### src/rtl/biu_pkg.sv
// Shared types and constants for the bus interface unit bus master.
package biu_pkg;

    typedef enum logic [2:0] {
        IDLE,
        T1,
        T2,
        T3,
        TW,
        T4
    } bus_state_t;

    typedef enum logic {
        RD,
        WR
    } access_kind_t;

    localparam logic [19:0] ADDR_MASK_WORD = 20'hF_FFFE;
    localparam logic [19:0] WORD_STRIDE    = 20'd2;

endpackage

### src/rtl/byte_lane_merge.sv
// Byte lane helper: replaces one byte lane of a 16-bit word and extracts a
// byte lane from the same word. lane=0 selects [7:0], lane=1 selects [15:8].
module byte_lane_merge (
    input  logic [15:0] word,
    input  logic [7:0]  lane_byte,
    input  logic        lane,
    output logic [15:0] merged,
    output logic [7:0]  extracted
);

    // Lane insert and lane extract are both pure muxing on the lane select.
    always_comb begin
        merged = word;
        if (lane) begin
            merged[15:8] = lane_byte;
        end else begin
            merged[7:0] = lane_byte;
        end
        extracted = lane ? word[15:8] : word[7:0];
    end

endmodule

### src/rtl/bus_cycle_controller.sv
// BIU bus master: turns byte/word requests at byte addresses into 16-bit
// word bus cycles (T1..T4). Odd-address words split into two word accesses,
// byte writes become read-modify-write.
// Optional macro BUS_READY_EN adds the ready input and the TW wait state.
module bus_cycle_controller
    import biu_pkg::*;
#(
    parameter int unsigned WIDTH_ADDR = 20,
    parameter int unsigned WIDTH_DATA = 16
) (
    input  logic                  clock,
    input  logic                  reset,
`ifdef BUS_READY_EN
    input  logic                  ready,
`endif
    input  logic                  req_valid,
    output logic                  req_ready,
    input  logic                  req_write,
    input  logic                  req_word,
    input  logic [WIDTH_ADDR-1:0] req_address,
    input  logic [WIDTH_DATA-1:0] req_wdata,
    output logic                  rsp_valid,
    output logic [WIDTH_DATA-1:0] rsp_rdata,
    output logic                  read_enable,
    output logic [WIDTH_ADDR-1:0] read_address,
    input  logic [WIDTH_DATA-1:0] read_data,
    output logic                  write_enable,
    output logic [WIDTH_ADDR-1:0] write_address,
    output logic [WIDTH_DATA-1:0] write_data
);

    bus_state_t             state;
    bus_state_t             state_next;

    logic                   cap_write;
    logic                   cap_word;
    logic [WIDTH_ADDR-1:0]  cap_addr;
    logic [WIDTH_DATA-1:0]  cap_wdata;

    logic [1:0]             sub_idx;
    logic [1:0]             last_idx;
    logic                   last_sub;

    logic [WIDTH_DATA-1:0]  lane_buf;
    logic [7:0]             first_byte;

    access_kind_t           kind;
    logic [WIDTH_ADDR-1:0]  word_base;
    logic [WIDTH_ADDR-1:0]  word_next;
    logic [WIDTH_ADDR-1:0]  sub_addr;
    logic                   lane;
    logic [7:0]             lane_byte;
    logic [WIDTH_DATA-1:0]  lane_word;
    logic [WIDTH_DATA-1:0]  merged;
    logic [7:0]             extracted;
    logic [WIDTH_DATA-1:0]  read_result;

    logic                   bus_go;
    logic                   accept;
    logic                   sample;
    logic                   in_cycle;

`ifdef BUS_READY_EN
    assign bus_go = ready;
`else
    assign bus_go = 1'b1;
`endif

    assign word_base = cap_addr & WIDTH_ADDR'(ADDR_MASK_WORD);
    assign word_next = word_base + WIDTH_ADDR'(WORD_STRIDE);
    assign last_sub  = (sub_idx == last_idx);
    assign accept    = (state == IDLE) && req_valid;
    assign in_cycle  = (state != IDLE);
    assign sample    = ((state == T3) || (state == TW)) && bus_go && (kind == RD);

    // Decode the current sub-access (kind, word address, byte lane) from the
    // captured request and the sub-access index.
    always_comb begin
        kind      = RD;
        sub_addr  = word_base;
        lane      = cap_addr[0];
        lane_byte = cap_wdata[7:0];
        last_idx  = 2'd0;
        if (!cap_word) begin
            // byte: read only, or read then merged write
            kind     = (cap_write && sub_idx[0]) ? WR : RD;
            last_idx = cap_write ? 2'd1 : 2'd0;
        end else if (!cap_addr[0]) begin
            kind = cap_write ? WR : RD;
        end else if (!cap_write) begin
            // odd word read: high byte of W, then low byte of W+2
            sub_addr = sub_idx[0] ? word_next : word_base;
            lane     = ~sub_idx[0];
            last_idx = 2'd1;
        end else begin
            // odd word write: RMW of W high lane, then RMW of W+2 low lane
            kind      = sub_idx[0] ? WR : RD;
            sub_addr  = sub_idx[1] ? word_next : word_base;
            lane      = ~sub_idx[1];
            lane_byte = sub_idx[1] ? cap_wdata[15:8] : cap_wdata[7:0];
            last_idx  = 2'd3;
        end
    end

    // Write sub-accesses merge into the buffered word; read sub-accesses
    // extract their lane straight from the bus.
    assign lane_word = (kind == WR) ? lane_buf : read_data;

    byte_lane_merge u_lane (
        .word      (lane_word),
        .lane_byte (lane_byte),
        .lane      (lane),
        .merged    (merged),
        .extracted (extracted)
    );

    // Assemble the response word for the final read sub-access.
    always_comb begin
        read_result = read_data;
        if (!cap_word) begin
            read_result = {8'h00, extracted};
        end else if (cap_addr[0]) begin
            read_result = {extracted, first_byte};
        end
    end

    // Bus cycle state register.
    always_ff @(posedge clock) begin
        if (!reset) begin
            state <= IDLE;
        end else begin
            state <= state_next;
        end
    end

    // Next-state sequencing through T1..T4 per sub-access.
    always_comb begin
        state_next = state;
        case (state)
            IDLE:    state_next = req_valid ? T1 : IDLE;
            T1:      state_next = T2;
            T2:      state_next = T3;
            T3:      state_next = bus_go ? T4 : TW;
            TW:      state_next = bus_go ? T4 : TW;
            T4:      state_next = last_sub ? IDLE : T1;
            default: state_next = IDLE;
        endcase
    end

    // Request capture, sub-access counter, lane buffer and response data.
    always_ff @(posedge clock) begin
        if (!reset) begin
            cap_write  <= 1'b0;
            cap_word   <= 1'b0;
            cap_addr   <= '0;
            cap_wdata  <= '0;
            sub_idx    <= '0;
            lane_buf   <= '0;
            first_byte <= '0;
            rsp_rdata  <= '0;
        end else begin
            if (accept) begin
                cap_write <= req_write;
                cap_word  <= req_word;
                cap_addr  <= req_address;
                cap_wdata <= req_wdata;
                sub_idx   <= '0;
            end else if ((state == T4) && !last_sub) begin
                sub_idx <= sub_idx + 2'd1;
            end
            if (sample) begin
                lane_buf   <= read_data;
                first_byte <= extracted;
                if (last_sub) begin
                    rsp_rdata <= read_result;
                end
            end
        end
    end

    assign req_ready     = (state == IDLE);
    assign rsp_valid     = (state == T4) && last_sub;
    assign read_enable   = in_cycle && (kind == RD) && (state != T4);
    assign read_address  = (in_cycle && (kind == RD)) ? sub_addr : '0;
    assign write_enable  = (kind == WR) && (state == T2);
    assign write_address = (in_cycle && (kind == WR)) ? sub_addr : '0;
    assign write_data    = !(in_cycle && (kind == WR)) ? '0 :
                           (cap_word && !cap_addr[0]) ? cap_wdata : merged;

endmodule

### config.mk
export PLATFORM = asap7
export DESIGN_NAME = bus_cycle_controller
export DESIGN_NICKNAME = d
export VERILOG_FILES = /design/src/rtl/biu_pkg.sv /design/src/rtl/byte_lane_merge.sv /design/src/rtl/bus_cycle_controller.sv
export SDC_FILE = /design/constraint.sdc
export NUM_CORES = 1
export LEC_CHECK = 0
export BUFFER_PORTS_ARGS = -buffer_cell BUFx4_ASAP7_75t_R
export CORE_AREA = 3 3 17.6 16.4
export CORNER = TC
export CTS_CLUSTER_SIZE = 24
export DETAILED_ROUTE_END_ITERATION = 10
export DIE_AREA = 0 0 20.6 19.4
export GPL_ROUTABILITY_DRIVEN = 1
export GPL_TIMING_DRIVEN = 0
export SYNTH_ARGS = -nofsm -noshare
export SYNTH_HDL_FRONTEND = slang
export SYNTH_SLANG_ARGS = --single-unit
### constraint.sdc
# times in ps, capacitances in fF
create_clock -name clock -period 450 [get_ports clock]
set_clock_uncertainty 10 [all_clocks]
set_input_delay 90 -clock clock [delete_from_list [all_inputs] [get_ports clock]]
set_output_delay 90 -clock clock [all_outputs]
set_load 0.5 [all_outputs]
==> results of run 1 <==
## critical path: cells and delay by family, from the launching register on
kind	cells	cell delay, ps
buf+inv	3	65
compound gates	1	37
simple gates	4	104
xor+xnor	1	33
flops	1	56
## registers in the layout, indices dropped and copies added (netlist names)
| name | count |
|---|---|
| cap_word | 1 |
| state | 3 |
| cap_addr | 20 |
| lane_buf | 16 |
| rsp_rdata | 16 |
| cap_wdata | 16 |
| first_byte | 8 |
| sub_idx | 2 |
| cap_write | 1 |
## per-stage QoR
step | std cells | total power [mW]
final | 897 | 0.726
after CTS | 884 | 0.720
after global routing | 897 | 0.749
after floorplan | 618 | 0.487
after detailed placement | 844 | 0.551
after global placement | 844 | 0.549
## cell usage after synthesis, types with 2 or more instances
| library cell | instances |
|---|---|
| AND2x2 | 47 |
| AND3x1 | 13 |
| AND4x1 | 2 |
| AO21x1 | 24 |
| AO221x1 | 8 |
| AO32x1 | 8 |
| AOI211x1 | 8 |
| AOI21x1 | 3 |
| AOI221x1 | 9 |
| BUFx2 | 41 |
| BUFx3 | 10 |
| BUFx6f | 2 |
| DFFHQNx1 | 83 |
| INVx1 | 58 |
| NAND2x1 | 65 |
| NOR2x1 | 17 |
| OA211x2 | 94 |
| OA21x2 | 40 |
| OAI21x1 | 12 |
| OR2x2 | 14 |
| OR3x1 | 27 |
| OR4x1 | 9 |
| OR5x1 | 4 |
| XNOR2x2 | 3 |
| XOR2x2 | 11 |
## worst min-delay path by stage
| stage | from | end | slack [ps] | depth (start not counted) |
|---|---|---|---|---|
| 3_5_place_dp | rsp_rdata[12] | rsp_rdata[12] | 54 | 2 |
| 2_1_floorplan | rsp_rdata[10] | rsp_rdata[10] | 53 | 2 |
| 6_report | reset | state[2] | 47 | 3 |
| 4_1_cts | reset | state[2] | 45 | 3 |
| 5_1_grt | reset | state[2] | 45 | 3 |
| 3_3_place_gp | rsp_rdata[14] | rsp_rdata[14] | 54 | 2 |
## kinds of logic (layout without fill, tap and decap cells)
logic type      after synthesis  in the layout
compound gates              207            207
xor+xnor                     14             14
buf+inv                     112            294
flops                        83             83
other cells                   1              2
simple gates                200            201
## repair_timing
action / CTS / global route
setup buffers: 26 / 10
pin swaps: 25 / 27
gates resized for setup: 77 / 43
cloned: 1 / 3
endpoints found under the setup margin: 49 / 55
## power groups by stage
stage | combinational, mW | clock [mW] | sequential [mW]
final | 0.288 | 0.156 | 0.281
after global routing | 0.302 | 0.164 | 0.283
after CTS | 0.281 | 0.157 | 0.281
after detailed placement | 0.257 | 0 | 0.293
after global placement | 0.256 | 0 | 0.293
after floorplan | 0.197 | 0 | 0.290
## metal layers
metal | vias up | global-route usage, % | share of wire, %
M3 | 454 | 12.1 | 44
M1 | 2534 | - | -
M4 | 114 | 2.97 | 11
M5 | 4 | 3.16 | 6.4
M7 | - | 0 | 0
M6 | 0 | 0 | 0
M2 | 3639 | 15.0 | 39
## layout make-up
cell class,count,area [um^2],area share (%)
Multi-Input combinational cell,422,45.5,45.3
Tap cell,96,2.80,2.79
Clock buffer,14,1.91,1.90
Sequential cell,83,24.2,24.1
Inverter,59,2.68,2.67
Timing Repair Buffer,169,18.1,18.0
Buffer,52,5.18,5.15
Tie cell,2,0.0875,0.0871
==> results.json, run 1 <==
{
  "status": "finished with violations",
  "violations": "setup timing",
  "crit_path_cell_trace": "BUFx6f > NOR2x2 > OA211x2 > NAND3x2 > OR4x1 > BUFx6f > XOR2x2 > AND2x2 > BUFx6f",
  "h-tree-depth": 3,
  "utilization_pct": 53.4,
  "endpoint": "write_address[11]",
  "grt_overflow": 0,
  "p_comb_share_pct": 39.7,
  "clk_pin_slew_ps": 25,
  "fill_cells": 1015,
  "fin_setup_tns_ps": -208,
  "synthAdderAreaFrac_pct": 0,
  "crit_top_cell": "BUFx6f",
  "rsz0062_at_grt": "yes",
  "syn_area_um2": 75.7,
  "num_rows": 48,
  "vdd_drop_max_mv": 2.26,
  "grt_max_degree": 13,
  "synth_top_area_share_pct": 32.0,
  "power_frac_seq_pct": 38.8,
  "numPortBuffers": 130,
  "drt-total-wl_um": 2390,
  "crit_arrival_ps": 366,
  "dr_wl_m3_um": 1050,
  "hold_path.class": "input pin to flip-flop",
  "p_switching_uw": 230,
  "post-dp-hpwl_um": 1880,
  "synth_comb_area_leader": "compound AO/OA/AOI/OAI gates",
  "synthSimpleGateAreaFrac_pct": 23.8,
  "via_count": 6745,
  "place_ws_ps": 8.16,
  "drc": 0,
  "layout.nets": 855,
  "layout_common_cells": "BUFx4 (98), OA211x2 (94), DFFHQNx1 (83)",
  "worstPathRequired_ps": 350,
  "synth_ff_type": "DFFHQNx1",
  "yosys_warnings": 1,
  "viasPerCell": 7.52,
  "drt_iter0_drc": 130,
  "cp_max_fo": 7,
  "power_density_nw_per_um2": 7220,
  "cts_tree": "done",
  "pin_count": 133,
  "worst_pin_slew_ps": 64.0,
  "die_area_um2": 400,
  "cts_hold_buf": 0,
  "fin_area_um2": 100,
  "dr_wl_m4_um": 264,
  "synth_area_leaders": "DFFHQNx1 (32%), OA211x2 (14%), NAND2x1 (7.5%)",
  "final_common_cell": "BUFx4",
  "rr_startpoint": "cap_word",
  "die_x_um": 20.6,
  "r2r_slack_ps": 85,
  "max_freq_mhz": 2150,
  "critPathSlowestCell": "DFFHQNx1",
  "setup_viol": 29,
  "critical_path.max_stage_delay_ps": 56,
  "async_flop_share_pct": 0,
  "grt_pass1_vias": 5843,
  "crit_start": "cap_word",
  "placed_cell_area_um2": 91.8,
  "setup_slack_ps": -15.7,
  "cap_viol_max_count": 0,
  "diodes": 0,
  "syn_inst": 617,
  "fin_crit_sh_pct": 103,
  "synth_top_area_cell": "DFFHQNx1",
  "synthXorXnorAreaFrac_pct": 2.97,
  "synth-compound-area-share_pct": 32.2,
  "swShare_pct": 31.7,
  "maxSlewHeadroom_pct": 80.0,
  "startpoint_type": "flip-flop",
  "crit_type": "flip-flop to output pin",
  "holdWs_ps": 46.8,
  "grt_usage_pct": 6.78,
  "die_height_um": 19.4,
  "internal_power_uw": 495,
  "m2Wirelength_um": 923,
  "antenna_left": 0,
  "root_buffer": "BUFx4",
  "reg2reg_depth": 11,
  "place_congestion": 0.582,
  "insertion_delay_ps": 65,
  "grt_pass1_wl_um": 3430,
  "p_leak_nw": 110,
  "post_drt_wl_per_cell_um": 2.66,
  "synth_seq_cells": 83,
  "numCtsBuffers": 9,
  "dr.pass1.iters": 4,
  "regToRegEndpoint": "rsp_rdata[13]",
  "clk_path_buf_depth": 2,
  "synth_cell_types": 30,
  "start_util_pct": 40.2,
  "drv_slew": 0,
  "synth.yosys.seq_area_share_pct": 32.0,
  "syn_to_final_growth_pct": 32.7,
  "hold_violations": 0,
  "crit_path_end_kind": "output pin",
  "core_area_um2": 188,
  "clkPwrFrac_pct": 21.5,
  "drive_gt1_share_pct": 56.7,
  "syn_area_per_cell_um2": 0.123,
  "period_minus_slack_ps": 466,
  "cts.sinks": 83
}
Note: power is estimated with default switching activity, not from simulation.
==> run 2, diff against run 1 <==
REMOVE_ABC_BUFFERS = 1   (was not set)
SKIP_CTS_REPAIR_TIMING = 1   (was not set)
==> run 2 against run 1 <==
Against the previous run:
- the run still ends with setup timing unresolved
- sequential share of layout area increased by 0.65 points
- die area unchanged
- critical path depth decreased by 1
- core utilization decreased by 1.3 points
- cell count decreased by 3.5%
- sequential cell count unchanged
- sequential power increased by 2%
- largest power group is now sequential cells
==> results.json, run 2 (synthesized netlist as in run 1, its figures left out) <==
{
  "crit_path_cell_trace": "BUFx10 > NOR2x2 > OA211x2 > NAND3x2 > OR4x2 > OR3x1 > AND3x1 > BUFx4f",
  "num_rows": 48,
  "h-tree-depth": 3,
  "holdWs_ps": 49.9,
  "crit_arrival_ps": 395,
  "p_switching_uw": 229,
  "max_freq_mhz": 2020,
  "numPortBuffers": 130,
  "cap_viol_max_count": 0,
  "fin_area_um2": 98.0,
  "placed_cell_area_um2": 88.5,
  "stdcell_count": 866,
  "crit_family": "simple AND/OR/NAND/NOR gates",
  "antenna_left": 0,
  "dp_cells": 796,
  "hold_path.class": "input pin to flip-flop",
  "internal_power_uw": 479,
  "grt_max_degree": 77,
  "fill_cells": 1006,
  "power_density_nw_per_um2": 7220,
  "die_height_um": 19.4,
  "m2Wirelength_um": 821,
  "maxSlewHeadroom_pct": 49.0,
  "insertion_delay_ps": 65,
  "worstPathRequired_ps": 350,
  "layout_common_cells": "BUFx4 (103), OA211x2 (94), DFFHQNx1 (80)",
  "dr_wl_m3_um": 1020,
  "cts_tree": "done",
  "clk_pin_slew_ps": 25,
  "cp.buffers_inverters": 2,
  "worst_pin_slew_ps": 163,
  "crit_type": "flip-flop to output pin",
  "drc": 0,
  "fin_setup_tns_ps": -1381,
  "die_area_um2": 400,
  "drt-total-wl_um": 2320,
  "cp_max_fo": 8,
  "status": "finished with violations",
  "drive_gt1_share_pct": 55.3,
  "post_drt_wl_per_cell_um": 2.68,
  "post-dp-hpwl_um": 1590,
  "fin_crit_sh_pct": 110,
  "critPathSlowestCell": "DFFHQNx1",
  "drt_iter0_drc": 172,
  "syn_to_final_growth_pct": 29.5,
  "period_minus_slack_ps": 495,
  "largest_reg_flops": 20,
  "clk_path_buf_depth": 2,
  "p_leak_nw": 105,
  "violations": "setup timing",
  "final_common_cell": "BUFx4",
  "place_congestion": 0.563,
  "drv_slew": 0,
  "grt_overflow": 0,
  "clkPwrFrac_pct": 20.2,
  "crit_path_end_kind": "output pin",
  "place_ws_ps": -301,
  "setup_slack_ps": -45.1,
  "startpoint_type": "flip-flop",
  "start_util_pct": 40.2,
  "grt_pass1_wl_um": 3240,
  "dr_wl_m4_um": 295,
  "grt_pass1_vias": 5678,
  "cts.sinks": 83,
  "rsz0062_at_grt": "yes",
  "vdd_drop_max_mv": 2.47,
  "core_area_um2": 188,
  "numCtsBuffers": 9,
  "viasPerCell": 7.49,
  "routed.top_layer": "M5",
  "layout.nets": 823,
  "via_count": 6490,
  "p_comb_share_pct": 39.2,
  "dr.pass1.iters": 4,
  "die_x_um": 20.6,
  "swShare_pct": 32.3,
  "root_buffer": "BUFx4",
  "grt_usage_pct": 6.32,
  "pin_count": 133,
  "critical_path.max_stage_delay_ps": 69,
  "diodes": 0,
  "largest-register": "cap_addr",
  "hold_violations": 0,
  "power_frac_seq_pct": 40.5,
  "setup_viol": 50
}
## run 2: worst paths after layout
check           startpoint           endpoint  slack (ps)  cells past startpoint
max reg2reg    cap_addr[0]       rsp_rdata[9]          25                      6
max            cap_addr[0]  write_address[17]         -45                      8
min               req_word           cap_word          50                      2
min reg2reg  rsp_rdata[11]      rsp_rdata[11]          53                      2
## run 2: metrics by stage
stage	util (%)	power, mW
floorplan	-	0.475
global placement	46.6	0.538
detailed placement	47.0	0.540
CTS	48.0	0.678
global route	52.1	0.732
finish	52.1	0.708
## run 2: routing by layer
| metal | vias up | track usage (%) |
|---|---|---|
| M1 | 2481 | - |
| M2 | 3425 | 12.8 |
| M3 | 463 | 11.1 |
| M4 | 121 | 3.72 |
| M5 | 0 | 3.59 |
| M6 | 0 | 0 |
| M7 | - | 0 |
## run 2: final cells by class
cell class                      count  area [um^2]  share of cell area (%)
Inverter                           59         2.67                    2.72
Tap cell                           96         2.80                    2.86
Sequential cell                    83         24.2                    24.7
Clock buffer                       15         1.75                    1.79
Timing Repair Buffer              183         20.3                    20.7
Multi-Input combinational cell    428         46.2                    47.1
Tie cell                            2       0.0875                  0.0893
## run 2: power groups by stage
stage | Clock [mW] | Sequential, mW | Combinational (mW)
after detailed placement | 0 | 0.303 | 0.237
after global routing | 0.152 | 0.289 | 0.290
final | 0.143 | 0.287 | 0.278
after floorplan | 0 | 0.298 | 0.177
after CTS | 0.146 | 0.293 | 0.238
after global placement | 0 | 0.302 | 0.235
==> run 3, diff against run 2 <==
ABC_AREA = 1   (was not set)
CORE_AREA = 3 3 18.7 17.3   (was 3 3 17.6 16.4)
DIE_AREA = 0 0 21.7 20.3   (was 0 0 20.6 19.4)
==> run 3 against run 2 <==
Against the previous run:
- the flow still finishes with violations (setup timing)
- design area is 12% higher
- sequential cell count stayed put
- sequential share of layout area is 2.7 points lower
- synthesized cell count is 15% higher
- largest cell class unchanged
==> results.json, run 3 <==
{
  "core_area_um2": 220,
  "drt-total-wl_um": 2420,
  "synth_top_area_cell": "DFFHQNx1",
  "hold_violations": 0,
  "syn_area_um2": 87.0,
  "post-dp-hpwl_um": 1820,
  "hold_path.class": "flip-flop to flip-flop",
  "seqCellArea_um2": 24.3,
  "crit_arrival_ps": 360,
  "rsz0062_at_grt": "yes",
  "period_minus_slack_ps": 460,
  "num_rows": 52,
  "crit_type": "flip-flop to output pin",
  "place_congestion": 0.585,
  "placed_cell_area_um2": 101,
  "crit_start": "cap_word",
  "final_common_cell": "BUFx4",
  "dr_wl_m4_um": 219,
  "fin_area_um2": 110,
  "syn_inst": 709,
  "worstPathRequired_ps": 350,
  "synth_comb_area_leader": "compound AO/OA/AOI/OAI gates",
  "drt_iter0_drc": 107,
  "multiInputGateArea_um2": 55.9,
  "antenna_left": 0,
  "synth_seq_cells": 83,
  "utilization_pct": 50.1,
  "h-tree-depth": 3,
  "synthAdderAreaFrac_pct": 0,
  "cts.sinks": 83,
  "syn_area_per_cell_um2": 0.123,
  "numPortBuffers": 130,
  "totalPowerFinal_uw": 731,
  "fill_cells": 1155,
  "rr_startpoint": "cap_word",
  "setup_slack_ps": -9.66,
  "grt_pass1_wl_um": 3590,
  "via_count": 6907,
  "dr_wl_m3_um": 1180,
  "numCtsBuffers": 9,
  "cp_max_fo": 8,
  "die_x_um": 21.7,
  "synth_commonest_cells": "DFFHQNx1 (83), NOR2x1 (83), AOI21x1 (75), INVx1 (61), NAND2x1 (54)",
  "max_freq_mhz": 2180,
  "dr.pass1.iters": 5,
  "maxSlewHeadroom_pct": 37.1,
  "synth-compound-area-share_pct": 32.4,
  "die_area_um2": 441,
  "grt_max_degree": 58,
  "cts_tree": "done",
  "synthSimpleGateAreaFrac_pct": 30.1,
  "grt_usage_pct": 6.41,
  "drive_gt1_share_pct": 39.8,
  "synth_area_leaders": "DFFHQNx1 (28%), AOI21x1 (10%), NOR2x1 (8.3%)",
  "setup_viol": 26,
  "synth_top_area_share_pct": 27.8,
  "grt_pass1_vias": 6437,
  "endpoint": "read_address[5]",
  "dp_cells": 903,
  "crit_path_cell_trace": "INVx6 > BUFx6f > NAND2x2 > AOI21x1 > BUFx6f > INVx6 > OR3x1 > NAND2x1 > NOR2x1 > BUFx4f",
  "root_buffer": "BUFx4",
  "insertion_delay_ps": 66,
  "critPathSlowestCell": "DFFHQNx2",
  "fin_crit_sh_pct": 102,
  "reg2reg_depth": 10,
  "die_height_um": 20.3,
  "violations": "setup timing",
  "holdWs_ps": 46.5,
  "largest_reg_flops": 20,
  "regToRegEndpoint": "rsp_rdata[14]",
  "fin_setup_tns_ps": -87.0,
  "synth_cell_types": 29,
  "drv_slew": 0,
  "drc": 0,
  "synth_ff_type": "DFFHQNx1",
  "grt_overflow": 0,
  "worst_pin_slew_ps": 201,
  "pin_count": 133,
  "yosys_warnings": 1,
  "r2r_slack_ps": 18,
  "crit_path_end_kind": "output pin",
  "start_util_pct": 39.6,
  "viasPerCell": 7.08,
  "synth.yosys.seq_area_share_pct": 27.8,
  "m2Wirelength_um": 841,
  "vdd_drop_max_mv": 2.19,
  "cap_viol_max_count": 0,
  "place_ws_ps": -197,
  "critical_path.max_stage_delay_ps": 83,
  "diodes": 0,
  "stdcell_count": 975,
  "clk_path_buf_depth": 2,
  "status": "finished with violations",
  "power_density_nw_per_um2": 6640,
  "p_leak_nw": 109,
  "layout_common_cells": "BUFx4 (102), DFFHQNx1 (79), NOR2x1 (76)",
  "largest-register": "cap_addr",
  "min_from": "lane_buf[6]",
  "async_flop_share_pct": 0,
  "post_drt_wl_per_cell_um": 2.48,
  "layout.nets": 926,
  "startpoint_type": "flip-flop",
  "syn_to_final_growth_pct": 26.4,
  "synthXorXnorAreaFrac_pct": 0.553,
  "clk_pin_slew_ps": 25
}
-- run 3: logic make-up after synthesis --
logic type             count (synthesis)
AO/OA/AOI/OAI                        257
AND/OR/NAND/NOR                      245
buffers and inverters                120
flip-flops                            83
XOR/XNOR                               3
other                                  1
-- run 3: area by class of cell --
| class | instances | share of cell area, % |
|---|---|---|
| Inverter | 68 | 3.30 |
| Tap cell | 104 | 2.76 |
| Sequential cell | 83 | 22.0 |
| Clock inverter | 2 | 0.132 |
| Timing Repair Buffer | 200 | 19.8 |
| Tie cell | 2 | 0.0795 |
| Clock buffer | 11 | 1.13 |
| Multi-Input combinational cell | 505 | 50.8 |
-- run 3: layer usage --
metal	part of all wire (%)	GRT usage [%]
M2	35	12.6
M3	49	13.0
M4	9.0	2.56
M5	7.3	3.02
M6	0	0
M7	0	0
-- run 3: where the power goes --
| part | internal [mW] | switching, mW |
|---|---|---|
| clock | 0.0513 | 0.0754 |
| sequential | 0.268 | 0.0276 |
| combinational | 0.138 | 0.171 |
-- run 3: worst max-delay path, delay by kind of cell (launching register included) --
| family | cells | cell delay (ps) |
|---|---|---|
| AO/OA/AOI/OAI | 1 | 16 |
| buffers and inverters | 5 | 101 |
| flip-flops | 1 | 83 |
| AND/OR/NAND/NOR | 4 | 87 |
-- run 3: how the worst min path moves through the flow --
| stage | to | slack (ps) | depth (start not counted) |
|---|---|---|---|
| floorplan | lane_buf[10] | 45 | 1 |
| global placement | lane_buf[8] | 46 | 1 |
| detailed placement | lane_buf[2] | 47 | 1 |
| CTS | lane_buf[2] | 46 | 1 |
| global route | cap_addr[5] | 44 | 2 |
| finish | lane_buf[6] | 47 | 1 |
